This design was run with a modified .lib file in place of the original IHP SG13G2 PDK's. Gate delays, capacitances and power were changed (see the excerpt below), so these are not the results of the original IHP SG13G2. The PDK's .lef, .gds and wire RC files are unchanged.

[src/rtl/arm_pkg.sv]
// Shared types and constants for the ARM core pipeline control logic.
package arm_pkg;

  localparam int REG_IDX_W   = 4;
  localparam int WAIT_CNT_W  = 8;
  localparam int STALL_CNT_W = 16;

  // Pipeline sequencer states: normal flow, waiting on SRAM, dead on SRAM timeout.
  typedef enum logic [1:0] {
    RUN      = 2'd0,
    MEM_WAIT = 2'd1,
    ERR      = 2'd2
  } ctrl_state_t;

  // True when a stage that writes a register targets the given source index.
  // Register 0 is an ordinary register here, so no index is excluded.
  function automatic logic reg_match(input logic                 wb_en,
                                     input logic [REG_IDX_W-1:0] dest,
                                     input logic [REG_IDX_W-1:0] src);
    return wb_en & (dest == src);
  endfunction

endpackage

[src/rtl/hazard_detect_unit.sv]
// RAW hazard detector: compares the ID sources against the EXE and MEM
// destinations. Without forwarding every match stalls; with forwarding only
// a load in EXE (whose data is not ready yet) forces a stall.
import arm_pkg::*;

module hazard_detect_unit #(
  parameter bit FORWARD_EN = 1'b0
) (
  input  logic [REG_IDX_W-1:0] src1,
  input  logic [REG_IDX_W-1:0] src2,
  input  logic                 two_src,
  input  logic                 exe_wb_en,
  input  logic [REG_IDX_W-1:0] exe_dest,
  input  logic                 exe_mem_read,
  input  logic                 mem_wb_en,
  input  logic [REG_IDX_W-1:0] mem_dest,
  output logic                 raw
);

  logic exe_src1;
  logic exe_src2;
  logic mem_src1;
  logic mem_src2;

  // Per-source match terms; src2 only counts when it is a live operand.
  always_comb begin
    exe_src1 = reg_match(exe_wb_en, exe_dest, src1);
    exe_src2 = two_src & reg_match(exe_wb_en, exe_dest, src2);
    mem_src1 = reg_match(mem_wb_en, mem_dest, src1);
    mem_src2 = two_src & reg_match(mem_wb_en, mem_dest, src2);
  end

  // Combine the terms according to whether a forwarding network exists.
  always_comb begin
    raw = 1'b0;
    if (FORWARD_EN) begin
      raw = exe_mem_read & (exe_src1 | exe_src2);
    end else begin
      raw = exe_src1 | exe_src2 | mem_src1 | mem_src2;
    end
  end

endmodule

[src/rtl/pipeline_ctrl.sv]
// Central pipeline sequencer: RAW hazard bubbles, SRAM wait freezing,
// branch flushes, a sticky SRAM timeout flag and a saturating stall counter.
//
// SRAM handshake: mem_access is held by the MEM stage for the whole request;
// mem_ready is a one-cycle completion pulse. The cycle carrying mem_ready is
// an unfrozen cycle, so the pipeline advances on the edge that ends it. A
// mem_ready seen in RUN with no mem_access is ignored.
import arm_pkg::*;

module pipeline_ctrl #(
  parameter bit FORWARD_EN  = 1'b0,
  parameter int MEM_TIMEOUT = 64
) (
  input  logic                   clk,
  input  logic                   rst,
  input  logic [REG_IDX_W-1:0]   src1,
  input  logic [REG_IDX_W-1:0]   src2,
  input  logic                   two_src,
  input  logic                   exe_wb_en,
  input  logic [REG_IDX_W-1:0]   exe_dest,
  input  logic                   exe_mem_read,
  input  logic                   mem_wb_en,
  input  logic [REG_IDX_W-1:0]   mem_dest,
  input  logic                   branch_taken,
  input  logic                   mem_access,
  input  logic                   mem_ready,
  output logic                   hazard,
  output logic                   freeze,
  output logic                   flush,
  output logic                   stall_pipe,
  output logic                   mem_err,
  output logic [STALL_CNT_W-1:0] stall_cnt,
  output ctrl_state_t            dbg_state
);

  // The first waiting cycle happens in RUN and loads wait_cnt to 1, so in
  // MEM_WAIT the current waiting cycle is number wait_cnt+1. Timeout fires
  // at the end of waiting cycle MEM_TIMEOUT.
  localparam logic [WAIT_CNT_W-1:0] TIMEOUT_LIM = WAIT_CNT_W'(MEM_TIMEOUT - 1);

  ctrl_state_t            state_q,     state_d;
  logic [WAIT_CNT_W-1:0]  wait_cnt_q,  wait_cnt_d;
  logic                   mem_err_q,   mem_err_d;
  logic [STALL_CNT_W-1:0] stall_cnt_q, stall_cnt_d;
  logic                   raw;

  hazard_detect_unit #(
    .FORWARD_EN (FORWARD_EN)
  ) u_hazard (
    .src1         (src1),
    .src2         (src2),
    .two_src      (two_src),
    .exe_wb_en    (exe_wb_en),
    .exe_dest     (exe_dest),
    .exe_mem_read (exe_mem_read),
    .mem_wb_en    (mem_wb_en),
    .mem_dest     (mem_dest),
    .raw          (raw)
  );

  // State, wait counter, sticky error and stall counter registers.
  always_ff @(posedge clk or posedge rst) begin
    if (rst) begin
      state_q     <= RUN;
      wait_cnt_q  <= '0;
      mem_err_q   <= 1'b0;
      stall_cnt_q <= '0;
    end else begin
      state_q     <= state_d;
      wait_cnt_q  <= wait_cnt_d;
      mem_err_q   <= mem_err_d;
      stall_cnt_q <= stall_cnt_d;
    end
  end

  // Next-state logic and the pipeline-wide freeze for SRAM accesses.
  always_comb begin
    state_d    = state_q;
    wait_cnt_d = wait_cnt_q;
    stall_pipe = 1'b0;
    case (state_q)
      RUN: begin
        stall_pipe = mem_access & ~mem_ready;
        if (mem_access && !mem_ready) begin
          state_d    = MEM_WAIT;
          wait_cnt_d = WAIT_CNT_W'(1);
        end
      end
      MEM_WAIT: begin
        stall_pipe = ~mem_ready;
        if (mem_ready) begin
          state_d    = RUN;
          wait_cnt_d = '0;
        end else if (wait_cnt_q >= TIMEOUT_LIM) begin
          state_d = ERR;
        end else begin
          wait_cnt_d = wait_cnt_q + WAIT_CNT_W'(1);
        end
      end
      ERR: begin
        stall_pipe = 1'b1;
      end
      default: begin
        state_d    = RUN;
        wait_cnt_d = '0;
      end
    endcase
  end

  // Stage control outputs: a frozen pipeline neither flushes nor bubbles,
  // and a flushed ID instruction needs no bubble.
  always_comb begin
    flush  = branch_taken & ~stall_pipe;
    hazard = raw & ~stall_pipe & ~flush;
    freeze = hazard | stall_pipe;
  end

  // Sticky error rises the cycle after ERR is entered; stall counter saturates.
  always_comb begin
    mem_err_d   = mem_err_q | (state_q == ERR);
    stall_cnt_d = stall_cnt_q;
    if (freeze && (stall_cnt_q != {STALL_CNT_W{1'b1}})) begin
      stall_cnt_d = stall_cnt_q + STALL_CNT_W'(1);
    end
  end

  assign mem_err   = mem_err_q;
  assign stall_cnt = stall_cnt_q;
  assign dbg_state = state_q;

endmodule

[config.mk]
export PLATFORM = ihp-sg13g2
export DESIGN_NAME = pipeline_ctrl
export DESIGN_NICKNAME = d
export VERILOG_FILES = /design/src/rtl/arm_pkg.sv /design/src/rtl/hazard_detect_unit.sv /design/src/rtl/pipeline_ctrl.sv
export SDC_FILE = /design/constraint.sdc
export NUM_CORES = 1
export LEC_CHECK = 0
export ABC_AREA = 1
export BUFFER_PORTS_ARGS = -buffer_cell sg13g2_buf_4
export CAP_MARGIN = 20
export CORE_MARGIN = 24
export CORE_UTILIZATION = 35
export CTS_CLUSTER_SIZE = 4
export DETAILED_ROUTE_END_ITERATION = 6
export LIB_FILES = /design/modified/sg13g2_stdcell_typ_1p20V_25C.lib
export REMOVE_ABC_BUFFERS = 1
export SETUP_SLACK_MARGIN = 0.5
export SYNTH_ARGS = -nofsm -noshare
export SYNTH_HDL_FRONTEND = slang
export SYNTH_SLANG_ARGS = --single-unit
[constraint.sdc]
create_clock -name clk -period 1.9 [get_ports clk]
set_input_delay 0.285 -clock clk [delete_from_list [all_inputs] [get_ports clk]]
set_output_delay 0.285 -clock clk [all_outputs]
set_load 0.01 [all_outputs]
[ihp-sg13g2_excerpts/config.mk]
# From ihp-sg13g2/config.mk (excerpt)
# A value set with ?= is a default, which the design's own settings replace.
export DONT_USE_CELLS += \
sg13g2_lgcp_1 \
sg13g2_sighold \
sg13g2_slgcp_1 \
sg13g2_dfrbp_2
export IO_PLACER_V ?= Metal2
export IO_PLACER_H ?= Metal3
export MIN_ROUTING_LAYER    ?= Metal2
export MAX_ROUTING_LAYER    ?= Metal5
[ihp-sg13g2_excerpts/tech.lef]
# From ihp-sg13g2/lef/sg13g2_tech.lef (excerpt)
LAYER Metal1
  TYPE ROUTING ;
  DIRECTION HORIZONTAL ;
  PITCH 0.42 ;
  WIDTH 0.16 ;
END Metal1
LAYER Metal2
  TYPE ROUTING ;
  DIRECTION VERTICAL ;
  PITCH 0.48 ;
  WIDTH 0.20 ;
END Metal2
LAYER Metal3
  TYPE ROUTING ;
  DIRECTION HORIZONTAL ;
  PITCH 0.42 ;
  WIDTH 0.20 ;
END Metal3
LAYER Metal4
  TYPE ROUTING ;
  DIRECTION VERTICAL ;
  PITCH 0.48 ;
  WIDTH 0.20 ;
END Metal4
LAYER Metal5
  TYPE ROUTING ;
  DIRECTION HORIZONTAL ;
  PITCH 0.42 ;
  WIDTH 0.20 ;
END Metal5
# From ihp-sg13g2/lef/sg13g2_stdcell.lef (excerpt)
SITE CoreSite
  CLASS CORE ;
  SIZE 0.48 BY 3.78 ;
END CoreSite
[ihp-sg13g2_excerpts/setRC.tcl]
# From ihp-sg13g2/setRC.tcl (excerpt)
# kohm/um and pF/um, for estimates until the routed wires are extracted.
set_layer_rc -layer Metal2 -resistance 2.53519E-03 -capacitance 1.69121E-04
set_layer_rc -layer Metal3 -resistance 1.54329E-03 -capacitance 1.82832E-04
set_layer_rc -layer Metal4 -resistance 6.31424E-04 -capacitance 1.66454E-04
set_layer_rc -layer Metal5 -resistance 6.84051E-04 -capacitance 8.57431E-05
set_wire_rc -signal -resistance 2.07259E-03 -capacitance 1.73072E-04
set_wire_rc -clock -resistance 2.48603E-03 -capacitance 1.44812E-04
[ihp-sg13g2_excerpts/modified/cells.lib]
/* Modified .lib (not the original IHP SG13G2 values) */
/* An excerpt, not the whole library; the values are the modified ones that the flow read. It holds,
   for a selection of cell families, the type with the most instances after synthesis of run 1. It
   also covers part of the worst setup path after layout of run 1. Some of that path's arcs have
   their delay table, with only the index points near the path's slews and loads. Further tables are
   examples, with their first few index points only. Other cells, attributes and tables are omitted.
   */
/* /design/modified/sg13g2_stdcell_typ_1p20V_25C.lib (modified) */
library (sg13g2_stdcell_typ_1p20V_25C) {
  delay_model : table_lookup;
  capacitive_load_unit (1,pf);
  leakage_power_unit : "1pW";
  time_unit : "1ns";
  voltage_unit : "1V";
  nom_voltage : 1.2;
  power_lut_template (POWER_7x7ds1) {
    variable_1 : input_transition_time;
    variable_2 : total_output_net_capacitance;
  }
  lu_table_template (TIMING_DELAY_7x7ds1) {
    variable_1 : input_net_transition;
    variable_2 : total_output_net_capacitance;
  }
  power_lut_template (passive_POWER_7x1ds1) {
    variable_1 : input_transition_time;
  }
  cell (sg13g2_a21oi_1) {
    area : 9.072;
    cell_leakage_power : 98.4502;
    pin (Y) {
      direction : "output";
      function : "!((A1*A2)+B1)";
      timing () {
        related_pin : "A1";
        timing_sense : negative_unate;
        timing_type : combinational;
        cell_rise (TIMING_DELAY_7x7ds1) {
          index_1 ("0.0186, 0.0966, 0.174");
          index_2 ("0.001, 0.0234");
          values ( \
            "0.0408119, 0.155472", \
            "0.0632036, 0.183711", \
            "0.0754608, 0.207453" \
          );
        }
      }
    }
    pin (A1) {
      direction : "input";
      capacitance : 0.00244128;
      rise_capacitance : 0.0024186;
      fall_capacitance : 0.00246396;
    }
    pin (A2) {
      direction : "input";
      capacitance : 0.00247009;
      rise_capacitance : 0.00250761;
      fall_capacitance : 0.00243256;
    }
    pin (B1) {
      direction : "input";
      capacitance : 0.00233141;
      rise_capacitance : 0.00238853;
      fall_capacitance : 0.00227431;
    }
  }
  cell (sg13g2_and2_1) {
    area : 9.072;
    cell_leakage_power : 122.473;
    pin (X) {
      direction : "output";
      function : "(A*B)";
      timing () {
        related_pin : "A";
        timing_sense : positive_unate;
        timing_type : combinational;
        cell_rise (TIMING_DELAY_7x7ds1) {
          index_1 ("0.0186, 0.0966, 0.174");
          index_2 ("0.001, 0.0234");
          values ( \
            "0.0822089, 0.167502", \
            "0.122124, 0.208624", \
            "0.148318, 0.235842" \
          );
        }
      }
    }
    pin (A) {
      direction : "input";
      capacitance : 0.00264426;
      rise_capacitance : 0.00264614;
      fall_capacitance : 0.00264237;
    }
    pin (B) {
      direction : "input";
      capacitance : 0.00263756;
      rise_capacitance : 0.00269308;
      fall_capacitance : 0.00258205;
    }
  }
  cell (sg13g2_buf_1) {
    area : 7.2576;
    pin (X) {
      direction : "output";
      function : "A";
      timing () {
        related_pin : "A";
        timing_sense : positive_unate;
        timing_type : combinational;
        cell_rise (TIMING_DELAY_7x7ds1) {
          index_1 ("0.0186, 0.0966");
          index_2 ("0.001, 0.0234");
          values ( \
            "0.057156, 0.132612", \
            "0.0954204, 0.171612" \
          );
        }
      }
    }
    pin (A) {
      direction : "input";
      capacitance : 0.00230866;
      rise_capacitance : 0.00233858;
      fall_capacitance : 0.00227873;
    }
  }
  cell (sg13g2_buf_2) {
    area : 9.072;
    cell_leakage_power : 119.82;
    pin (X) {
      direction : "output";
      function : "A";
    }
    pin (A) {
      direction : "input";
      capacitance : 0.00267165;
      rise_capacitance : 0.00271626;
      fall_capacitance : 0.00262703;
    }
  }
  cell (sg13g2_dfrbpq_1) {
    area : 48.9888;
    cell_leakage_power : 331.835;
    pin (Q) {
      direction : "output";
      function : "IQ";
    }
    pin (CLK) {
      direction : "input";
      capacitance : 0.00199417;
      rise_capacitance : 0.00213793;
      fall_capacitance : 0.00182645;
      internal_power () {
        rise_power (passive_POWER_7x1ds1) {
          index_1 ("0.0186, 0.0966");
          values ( \
            "0.0100526, 0.00970106" \
          );
        }
      }
    }
    pin (D) {
      direction : "input";
      capacitance : 0.00102213;
      rise_capacitance : 0.00101486;
      fall_capacitance : 0.0010294;
    }
    pin (RESET_B) {
      direction : "input";
      capacitance : 0.0036624;
      rise_capacitance : 0.00366954;
      fall_capacitance : 0.00365643;
    }
    ff (IQ,IQN) {
      clear : "RESET_B'";
      clocked_on : "CLK";
      next_state : "D";
    }
  }
  cell (sg13g2_dfrbpq_2) {
    area : 50.8032;
    pin (Q) {
      direction : "output";
      function : "IQ";
      timing () {
        related_pin : "CLK";
        timing_sense : non_unate;
        timing_type : rising_edge;
        cell_rise (TIMING_DELAY_7x7ds1) {
          index_1 ("0.0186, 0.0966");
          index_2 ("0.001, 0.0468");
          values ( \
            "0.165804, 0.236853", \
            "0.202978, 0.274017" \
          );
        }
      }
    }
    pin (CLK) {
      direction : "input";
      capacitance : 0.00200092;
      rise_capacitance : 0.00214493;
      fall_capacitance : 0.00183291;
    }
    pin (D) {
      direction : "input";
      capacitance : 0.00102476;
      rise_capacitance : 0.0010176;
      fall_capacitance : 0.00103193;
    }
    pin (RESET_B) {
      direction : "input";
      capacitance : 0.00369412;
      rise_capacitance : 0.00370158;
      fall_capacitance : 0.0036879;
    }
    ff (IQ,IQN) {
      clear : "RESET_B'";
      clocked_on : "CLK";
      next_state : "D";
    }
  }
  cell (sg13g2_inv_1) {
    area : 5.4432;
    cell_leakage_power : 66.1534;
    pin (Y) {
      direction : "output";
      function : "!(A)";
      timing () {
        related_pin : "A";
        timing_sense : negative_unate;
        timing_type : combinational;
        cell_rise (TIMING_DELAY_7x7ds1) {
          index_1 ("0.0186, 0.0966, 0.174");
          index_2 ("0.001, 0.0234, 0.039");
          values ( \
            "0.01748, 0.0721624, 0.108916", \
            "0.0338584, 0.108272, 0.146491", \
            "0.0420404, 0.136876, 0.179551" \
          );
        }
      }
    }
    pin (A) {
      direction : "input";
      capacitance : 0.00206456;
      rise_capacitance : 0.00210182;
      fall_capacitance : 0.00202731;
    }
  }
  cell (sg13g2_nand2_1) {
    area : 7.2576;
    cell_leakage_power : 114.556;
    pin (Y) {
      direction : "output";
      function : "!(A*B)";
      internal_power () {
        related_pin : "B";
        rise_power (POWER_7x7ds1) {
          index_1 ("0.0186, 0.0966, 0.174");
          index_2 ("0.001, 0.0234");
          values ( \
            "0.00289641, 0.00311548", \
            "0.00266989, 0.00291335", \
            "0.00284264, 0.00282178" \
          );
        }
      }
    }
    pin (A) {
      direction : "input";
      capacitance : 0.00285707;
      rise_capacitance : 0.00289836;
      fall_capacitance : 0.00281578;
    }
    pin (B) {
      direction : "input";
      capacitance : 0.00294834;
      rise_capacitance : 0.00306507;
      fall_capacitance : 0.0028316;
    }
  }
  cell (sg13g2_nand3_1) {
    area : 9.072;
    pin (Y) {
      direction : "output";
      function : "!(A*B*C)";
      timing () {
        related_pin : "C";
        timing_sense : negative_unate;
        timing_type : combinational;
        cell_fall (TIMING_DELAY_7x7ds1) {
          index_1 ("0.0186, 0.0966, 0.174");
          index_2 ("0.001, 0.0234");
          values ( \
            "0.0588656, 0.198288", \
            "0.0853797, 0.230476", \
            "0.102886, 0.257688" \
          );
        }
      }
    }
    pin (A) {
      direction : "input";
      capacitance : 0.00285097;
      rise_capacitance : 0.00288658;
      fall_capacitance : 0.00281536;
    }
    pin (B) {
      direction : "input";
      capacitance : 0.0029794;
      rise_capacitance : 0.00308376;
      fall_capacitance : 0.00287503;
    }
    pin (C) {
      direction : "input";
      capacitance : 0.00294938;
      rise_capacitance : 0.00306925;
      fall_capacitance : 0.00282951;
    }
  }
  cell (sg13g2_nor2_1) {
    area : 7.2576;
    cell_leakage_power : 54.7295;
    pin (Y) {
      direction : "output";
      function : "!(A+B)";
    }
    pin (A) {
      direction : "input";
      capacitance : 0.00310149;
      rise_capacitance : 0.00307242;
      fall_capacitance : 0.00313056;
    }
    pin (B) {
      direction : "input";
      capacitance : 0.00297744;
      rise_capacitance : 0.00305263;
      fall_capacitance : 0.00290225;
    }
  }
  cell (sg13g2_nor2b_2) {
    area : 12.7008;
    pin (Y) {
      direction : "output";
      function : "!(A+!B_N)";
      timing () {
        related_pin : "A";
        timing_sense : negative_unate;
        timing_type : combinational;
        cell_rise (TIMING_DELAY_7x7ds1) {
          index_1 ("0.0966, 0.174");
          index_2 ("0.001, 0.0468");
          values ( \
            "0.0554097, 0.218422", \
            "0.0666395, 0.254688" \
          );
        }
      }
    }
    pin (A) {
      direction : "input";
      capacitance : 0.00578508;
      rise_capacitance : 0.00594454;
      fall_capacitance : 0.00562564;
    }
    pin (B_N) {
      direction : "input";
      capacitance : 0.00273408;
      rise_capacitance : 0.00277952;
      fall_capacitance : 0.00268864;
    }
  }
  cell (sg13g2_o21ai_1) {
    area : 9.072;
    cell_leakage_power : 124.107;
    pin (Y) {
      direction : "output";
      function : "!((A1+A2)*B1)";
      timing () {
        related_pin : "A1";
        timing_sense : negative_unate;
        timing_type : combinational;
        cell_rise (TIMING_DELAY_7x7ds1) {
          index_1 ("0.0186, 0.0966");
          index_2 ("0.001, 0.0234");
          values ( \
            "0.0594889, 0.199028", \
            "0.08486, 0.227868" \
          );
        }
      }
    }
    pin (A1) {
      direction : "input";
      capacitance : 0.00276467;
      rise_capacitance : 0.00284063;
      fall_capacitance : 0.00268871;
    }
    pin (A2) {
      direction : "input";
      capacitance : 0.00273929;
      rise_capacitance : 0.00289258;
      fall_capacitance : 0.002586;
    }
    pin (B1) {
      direction : "input";
      capacitance : 0.0026319;
      rise_capacitance : 0.00270569;
      fall_capacitance : 0.0025581;
    }
  }
  cell (sg13g2_xnor2_1) {
    area : 14.5152;
    cell_leakage_power : 144.128;
    pin (Y) {
      direction : "output";
      function : "!(A^B)";
      timing () {
        related_pin : "A";
        timing_sense : non_unate;
        timing_type : combinational;
        cell_rise (TIMING_DELAY_7x7ds1) {
          index_1 ("0.0186, 0.0966, 0.174");
          index_2 ("0.001, 0.0234");
          values ( \
            "0.069627, 0.238611", \
            "0.10488, 0.279786", \
            "0.12678, 0.31535" \
          );
        }
      }
      internal_power () {
        related_pin : "B";
        rise_power (POWER_7x7ds1) {
          index_1 ("0.0186, 0.0966");
          index_2 ("0.001, 0.0234");
          values ( \
            "0.012807, 0.0127538", \
            "0.0122641, 0.0125179" \
          );
        }
      }
    }
    pin (A) {
      direction : "input";
      capacitance : 0.00393525;
      rise_capacitance : 0.00395849;
      fall_capacitance : 0.00391202;
    }
    pin (B) {
      direction : "input";
      capacitance : 0.00356182;
      rise_capacitance : 0.00357673;
      fall_capacitance : 0.00354691;
    }
  }
}
The following results are with the modified .lib, not the original.
The excerpt's cells in the synthesized netlist of run 1
- cells by type (library cell ; count ; total area (sq um)):
    nand2_1 ; 32 ; 232.2
    inv_1 ; 29 ; 157.9
    dfrbpq_1 ; 27 ; 1322.7
    nor2_1 ; 21 ; 152.4
    nand3_1 ; 19 ; 172.4
    xnor2_1 ; 16 ; 232.2
    a21oi_1 ; 11 ; 99.8
    o21ai_1 ; 7 ; 63.5
    buf_2 ; 2 ; 18.1
    nor2b_2 ; 1 ; 12.7
    and2_1 ; 1 ; 9.1
    types not in the excerpt (11) ; 38 ; 415.5
    all cells ; 204 ; 2888.5

Worst setup path after layout of run 1, arc by arc
Loads are pin plus wire capacitance. Wire resistance can move a delay away from a plain table lookup.
- kind: reg-to-reg
- clock arrival at the launching flip-flop: 0.2227 ns
- arc by arc (library cell ; pins ; edges ; input wire delay (ns) ; input slew (ns) ; fanout ; output load (pF) ; cell delay (ns)):
    dfrbpq_2 ; CLK->Q ; rise->rise ; 0.0000 ; 0.0461 ; 2 ; 0.0132 ; 0.1977
    nand2_2 ; B->Y ; rise->fall ; 0.0002 ; 0.0398 ; 2 ; 0.0108 ; 0.0638
    nor3_2 ; C->Y ; fall->rise ; 0.0002 ; 0.0467 ; 2 ; 0.0070 ; 0.0887
    nand4_1 ; A->Y ; rise->fall ; 0.0000 ; 0.0884 ; 2 ; 0.0099 ; 0.1588
    nor2b_2 ; A->Y ; fall->rise ; 0.0002 ; 0.1519 ; 2 ; 0.0070 ; 0.0869
    buf_1 ; A->X ; rise->rise ; 0.0000 ; 0.0724 ; 1 ; 0.0045 ; 0.0953
    buf_1 ; A->X ; rise->rise ; 0.0000 ; 0.0341 ; 1 ; 0.0080 ; 0.0882
    buf_1 ; A->X ; rise->rise ; 0.0001 ; 0.0476 ; 1 ; 0.0042 ; 0.0823
    buf_1 ; A->X ; rise->rise ; 0.0000 ; 0.0320 ; 1 ; 0.0031 ; 0.0709
    buf_1 ; A->X ; rise->rise ; 0.0000 ; 0.0266 ; 1 ; 0.0054 ; 0.0759
    buf_1 ; A->X ; rise->rise ; 0.0000 ; 0.0362 ; 1 ; 0.0043 ; 0.0769
    buf_1 ; A->X ; rise->rise ; 0.0000 ; 0.0318 ; 1 ; 0.0044 ; 0.0752
    nor2_1 ; B->Y ; rise->fall ; 0.0001 ; 0.0322 ; 1 ; 0.0051 ; 0.0388
    nor2_1 ; B->Y ; fall->rise ; 0.0000 ; 0.0433 ; 1 ; 0.0068 ; 0.0839
    nand3_1 ; C->Y ; rise->fall ; 0.0001 ; 0.0810 ; 1 ; 0.0048 ; 0.1047
    nand2_1 ; A->Y ; fall->rise ; 0.0000 ; 0.0824 ; 1 ; 0.0014 ; 0.0428
- arrival time: 1.6548 ns
- data required time: 2.0113 ns
- path slack: 0.3566 ns

The following results are with the modified .lib, not the original.
==> results of run 1 <==
==> cells in the mapped netlist <==
cell type and count:
nor2b_2 1, xor2_1 4, a21oi_1 11, nand4_1 7, nand2_1 32, buf_4 1
a21oi_2 1, buf_2 2, nand3_1 19, nor2_1 21, nor2b_1 8, o21ai_1 7
nor3_1 8, inv_1 29, and2_1 1, a22oi_1 1, nand2_2 4, xnor2_1 16
nor4_1 1, dfrbpq_1 27, nor3_2 2, nand2b_1 1
==> stage by stage <==
step	utilization	total power, mW	cells
global route	0.5312	0.9740	300
CTS	0.5059	0.9391	297
floorplan	-	0.7141	201
detailed placement	0.4628	0.7474	264
finish	0.5312	0.9397	300
global placement	0.4628	0.7464	264
==> routing by layer <==
metal,vias to the layer above,routed length [um]
Metal1,873,-
Metal2,694,3275
Metal3,18,2984
Metal4,0,44
Metal5,-,0
==> area by class of cell <==
type / count / area share
clock buffers: 5 / 0.01732
clock inverters: 1 / 0.001299
inverters: 29 / 0.03811
multi-input cells: 145 / 0.3426
flip-flops and latches: 27 / 0.3175
repair buffers: 93 / 0.2832
==> cell usage in the layout (no fill, tap or decap), drive strengths merged <==
cell and count:
a22oi 1, and2 1, nand3 19, o21ai 7, buf 98, a21oi 12, xnor2 16, nand2 36
xor2 4, dfrbpq 27, nand2b 1, nor2b 9, nor3 10, nand4 7, inv 30, nor4 1
nor2 21
==> worst register-to-register path: cells and delay by family, from the launching register on <==
family | cells | stage delay [ps]
buffers and inverters | 7 | 580
DFF | 1 | 200
and+or+nand+nor | 8 | 660
==> flip-flops by register name (all words and copies together) (netlist names) <==
name / flops
dbg_state: 2
mem_err: 1
stall_cnt: 16
wait_cnt_q: 8
==> report_power, final <==
group,total [mW],switching (mW),internal [mW]
logic,0.0720,0.0240,0.0480
clock network,0.192,0.103,0.0887
registers,0.676,0,0.676
total,0.940,0.127,0.813
==> path summary, 6_finish.rpt <==
path / startpoint / endpoint / slack (ps)
worst max-delay path: stall_cnt[1] / stall_cnt[8] / 360
worst min-delay path: rst / stall_cnt[15] / 280
worst max register to register: stall_cnt[1] / stall_cnt[8] / 360
worst min register to register: wait_cnt_q[5] / wait_cnt_q[5] / 280
max in group asynchronous: rst / stall_cnt[1] / 1150
min in group clk: wait_cnt_q[5] / wait_cnt_q[5] / 280
==> what timing repair did <==
| item | CTS | global route |
|---|---|---|
| pin swaps | 1 | 7 |
| endpoints found under the setup margin | 17 | 21 |
| setup buffers | 27 | 3 |
| gates resized for setup | 11 | 23 |
| hold endpoints to repair | 0 | 0 |
==> logic make-up after synthesis <==
| kind of cell | Yosys count | synth area share |
|---|---|---|
| XOR/XNOR | 20 | 0.1005 |
| AO/OA/AOI/OAI | 20 | 0.06531 |
| buffers and inverters | 32 | 0.06596 |
| flip-flops | 27 | 0.4579 |
| AND/OR/NAND/NOR | 105 | 0.3103 |
==> impl_metrics.py, run 1 <==
metrics = {
    "grt": {
        "grt_util_metal2": 0.1040,
        "grt_use_metal3": 0.07606,
        "busiest_layer": "Metal2",
        "grt_max_degree": 9,
        "overflow": 0,
        "grt_antenna_before_repair": 0,
        "track_usage": 0.04429,
        "use_metal4": 0,
        "grt_pass1_vias": 1617,
        "grt_pass1_wl_mm": 9.612,
    },
    "detailed_routing": {
        "drc_errors": 0,
        "ant_nets": 0,
        "viasPerCell": 5.283,
        "routedWlPerCell_um": 21.02,
        "vias": 1585,
        "drt_iter0_markers": 87,
        "first_pass_iters": 4,
        "routed_wirelength_mm": 6.305,
    },
    "floorplan": {
        "die-area_sq_um": 19280,
        "die_w_um": 138.8,
        "die_y_um": 138.8,
        "rows": 23,
        "n_tap_cell": 0,
        "coreArea_sq_um": 7887,
        "ios": 48,
        "initial_core_util": 0.3662,
    },
    "power_and_ir_drop": {
        "power.density_nw_per_um2": 224.3,
        "p_leak_nw": 179.7,
        "peakVddDrop_v": 0.001936,
    },
    "worst_setup_path": {
        "crit_path_max_incr_delay_ps": 200,
        "end_kind": "flip-flop",
        "crit_buf_inv": 7,
        "crit_top_cell": "buf_1",
        "ff2ff_path_depth": 15,
        "critPathSlowestCell": "dfrbpq_2",
        "critPathRequiredTime_ps": 2010,
        "arrival_ps": 1650,
        "crit_path_start_kind": "flip-flop",
        "cp_num_cells": 15,
        "path_delay_family": "simple AND/OR/NAND/NOR gates",
        "critPathMaxFanout": 2,
        "path_cells": "nand2_2, nor3_2, nand4_1, nor2b_2, buf_1, buf_1, buf_1, buf_1, buf_1, buf_1, buf_1, nor2_1, nor2_1, nand3_1, nand2_1",
        "crit_type": "flip-flop to flip-flop",
    },
    "logic_synthesis": {
        "postSynthAreaPerCell_sq_um": 14.16,
        "synth_area_leader_cell": "dfrbpq_1",
        "synthDistinctLibCells": 22,
        "yosysWarnings": 1,
        "synthCells": 204,
        "synth_area_sq_um": 2889,
        "synth_top_area_share": 0.4579,
        "synth-seq-cells": 27,
        "synth.area.top_cells": "dfrbpq_1, nand2_1, xnor2_1, nand3_1, inv_1",
        "ys_seq_area_frac": 0.4579,
    },
    "final_layout": {
        "num-fill-cells": 460,
        "nNetsFinal": 326,
        "areaGrowthSynthToFinish_pct": 45.04,
        "drive_above_1_share": 0.2900,
        "multi_input_area_sq_um": 1435,
        "final_area_sq_um": 4189,
        "regArea_sq_um": 1330,
        "antenna_cells": 0,
    },
    "cts": {
        "clockBufferDepth": 2,
        "cts-root-buf": "buf_4",
        "h-tree-depth": 2,
        "cts.sinks": 27,
        "path_clk_slew_ps": 50,
        "clk_latency_ps": 230,
        "cts_tree": "built",
        "cts_buffers": 5,
        "ctsHoldBuffers": 0,
    },
    "timing": {
        "fmax_ghz": 0.6479,
        "worst_slack_ps": 356.6,
        "worst_slew_pin_slew_ps": 246.4,
        "maxSlewViolCount": 0,
        "fin_hold_ws_ps": 280.7,
        "slew_headroom": 0.9017,
        "rsz0062_at_grt": "true",
        "hold_violations": 0,
        "drv_fanout": 0,
        "setup_viol": 0,
        "period_share": 0.8123,
        "min_period_ps": 1543,
        "setup-tns-final_ps": 0,
        "fin_skew_ps": 6.466,
    },
    "placed_design": {
        "dpl_cell_area_sq_um": 3651,
        "io_buffers": 46,
        "preCtsSetupSlack_ps": 106.6,
        "place_congestion": 0.5675,
        "dp_hpwl_mm": 4.799,
    },
    "status": {
        "outcome": "finished, final reports clean",
    },
    "flow_run": {
        "maxCapViolations": 0,
    },
    "worst_hold_path": {
        "hp-class": "input pin to async pin",
    },
}
No activity file was read; power rests on OpenSTA's default activity.
==> run 2, diff against run 1 <==
==> constraint.sdc (replaced) <==
create_clock -name clk -period 1.5 [get_ports clk]
set_input_delay 0.225 -clock clk [delete_from_list [all_inputs] [get_ports clk]]
set_output_delay 0.225 -clock clk [all_outputs]
set_load 0.01 [all_outputs]
The following results are with the modified .lib, not the original.
==> run 2 against run 1 <==
The flow now finishes with violations (setup timing). Clock-buffer cell count stayed put. Wire length is 4.5% higher. Sequential cell count stayed put. Die area stayed put. Cell count is 2.3% higher. Utilization is 1.5 points higher. Via count is 0.63% higher. Register-to-register slack worse by 360 ps. Fmax is 2.8% higher. Global-route usage hardly changed. Critical path depth is 3 lower. Clock power is 26% higher.
==> impl_metrics.py, run 2 (same netlist as run 1, synthesis figures left out) <==
metrics = {
    "grt": {
        "grt_pass1_wl_mm": 9.986,
        "track_usage": 0.04475,
        "grt_max_degree": 9,
        "grt_pass1_vias": 1612,
        "grt_antenna_before_repair": 0,
        "overflow": 0,
    },
    "timing": {
        "hold_violations": 0,
        "setup_viol": 1,
        "period_share": 1.001,
        "min_period_ps": 1501,
        "maxSlewViolCount": 0,
        "rsz0062_at_grt": "true",
        "worst_slew_pin_slew_ps": 290.1,
        "fin_skew_ps": 3.120,
        "drv_fanout": 0,
        "worst_slack_ps": -1.366,
        "slew_headroom": 0.8843,
        "fmax_ghz": 0.6661,
        "setup-tns-final_ps": -1.366,
    },
    "cts": {
        "path_clk_slew_ps": 50,
        "cts.sinks": 27,
        "clk_latency_ps": 220,
        "cts_buffers": 5,
        "h-tree-depth": 2,
        "cts_tree": "built",
        "clockBufferDepth": 2,
        "cts-root-buf": "buf_4",
        "ctsHoldBuffers": 0,
    },
    "detailed_routing": {
        "wl_metal2_mm": 3.466,
        "viasPerCell": 5.195,
        "drt_iter0_markers": 92,
        "vias": 1595,
        "metal4_wirelength_um": 42,
        "routedWlPerCell_um": 21.45,
        "routed_wirelength_mm": 6.586,
        "drc_errors": 0,
        "ant_nets": 0,
        "wl_metal3_mm": 3.078,
        "first_pass_iters": 4,
    },
    "worst_setup_path": {
        "endpoint": "stall_cnt[0]",
        "ff2ff_path_depth": 12,
        "worst_r2r_endpoint": "stall_cnt[0]",
        "reg2reg_from": "stall_cnt[1]",
        "path_cells": "nand2_2, nor3_2, nand4_1, nor2b_2, nand4_1, buf_2, nor3_2, nand4_1, buf_4, buf_8, nand3_1, nand2_2",
        "path_delay_family": "simple AND/OR/NAND/NOR gates",
        "crit_buf_inv": 3,
        "startpoint": "stall_cnt[1]",
        "crit_path_start_kind": "flip-flop",
        "r2r_slack_ps": -1,
        "crit_top_cell": "nand4_1",
        "cp_num_cells": 12,
        "critPathSlowestCell": "dfrbpq_2",
        "arrival_ps": 1610,
        "crit_type": "flip-flop to flip-flop",
        "critPathMaxFanout": 7,
        "end_kind": "flip-flop",
        "critPathRequiredTime_ps": 1610,
        "crit_path_max_incr_delay_ps": 190,
    },
    "floorplan": {
        "coreArea_sq_um": 7887,
        "initial_core_util": 0.3662,
        "n_tap_cell": 0,
        "rows": 23,
        "die_w_um": 138.8,
        "ios": 48,
        "die_y_um": 138.8,
        "die-area_sq_um": 19280,
    },
    "final_layout": {
        "largest_reg_flops": 16,
        "layout_commonest_cell": "buf_4",
        "antenna_cells": 0,
        "nNetsFinal": 333,
        "drive_above_1_share": 0.3127,
        "final_cell_mix": "buf_4, buf_1, inv_1",
        "areaGrowthSynthToFinish_pct": 49.06,
        "final_area_sq_um": 4306,
        "num-fill-cells": 476,
    },
    "flow_run": {
        "maxCapViolations": 0,
    },
    "power_and_ir_drop": {
        "p_leak_nw": 172.8,
        "peakVddDrop_v": 0.002507,
        "power.density_nw_per_um2": 277.0,
    },
    "placed_design": {
        "dpl_cell_area_sq_um": 3799,
        "dp_hpwl_mm": 4.938,
        "preCtsSetupSlack_ps": -37.11,
        "io_buffers": 46,
        "place_congestion": 0.5674,
    },
    "status": {
        "failed_checks": "setup timing",
        "outcome": "finished with violations",
    },
    "worst_hold_path": {
        "hp-class": "flip-flop to flip-flop",
    },
}
[run 2: cell count changes in the layout (fill, tap and decap cells not counted), moves of 2 or more]
cell     previous run  this run
buf_1              36        44
nand2_1            29        27
nand2_2             7         9
nor2_1             18        16
nor2_2              3         5
nor3_1              6         1
nor3_2              4         9
[run 2: per-layer routing]
metal / share of wire / vias up / GRT usage
Metal1: - / 887 / -
Metal2: 0.53 / 690 / 0.1085
Metal3: 0.47 / 18 / 0.07424
Metal4: 0.0064 / 0 / 0
Metal5: 0 / - / 0
[run 2: timing repair]
item	4_1_cts	5_1_grt
resized for setup	20	20
setup endpoints to repair	26	29
setup buffers	17	7
pin swaps	12	15
[run 2: worst min path at each step]
| stage | endpoint | cells after the start | start | slack (ps) |
|---|---|---|---|---|
| final | wait_cnt_q[5] | 2 | wait_cnt_q[5] | 280 |
| after global routing | dbg_state[1] | 4 | mem_ready | 280 |
| after CTS | wait_cnt_q[0] | 4 | mem_ready | 270 |
| after detailed placement | wait_cnt_q[5] | 2 | wait_cnt_q[5] | 270 |
| after global placement | wait_cnt_q[5] | 2 | wait_cnt_q[5] | 260 |
| after floorplan | wait_cnt_q[5] | 2 | wait_cnt_q[5] | 250 |
[run 2: area by class of cell]
class	count	area, sq um	area share
Multi-Input combinational cell	145	1484	0.3447
Sequential cell	27	1332	0.3093
Timing Repair Buffer	100	1252	0.2908
Inverter	29	159.7	0.03708
Clock buffer	5	72.58	0.01686
Clock inverter	1	5.443	0.001264
[run 2: worst reg2reg max path: cells and delay by family, from the launching register on]
family | cells | stage delay [ps]
buf+inv | 3 | 380
flops | 1 | 190
simple gates | 9 | 810
[run 2: stage by stage]
stage / cells / hold WS, ps / utilization / total power [mW]
after global placement: 277 / 263.0 / 0.4817 / 0.9457
after detailed placement: 277 / 266.9 / 0.4817 / 0.9467
after floorplan: 201 / 253.0 / - / 0.9046
after CTS: 300 / 274.4 / 0.5245 / 1.193
final: 307 / 281.6 / 0.5459 / 1.193
after global routing: 307 / 283.4 / 0.5459 / 1.230
[run 2: report_power, final]
group | internal, mW | switching (mW)
Combinational | 0.0637 | 0.0312
Sequential | 0.856 | 0
Clock | 0.112 | 0.129
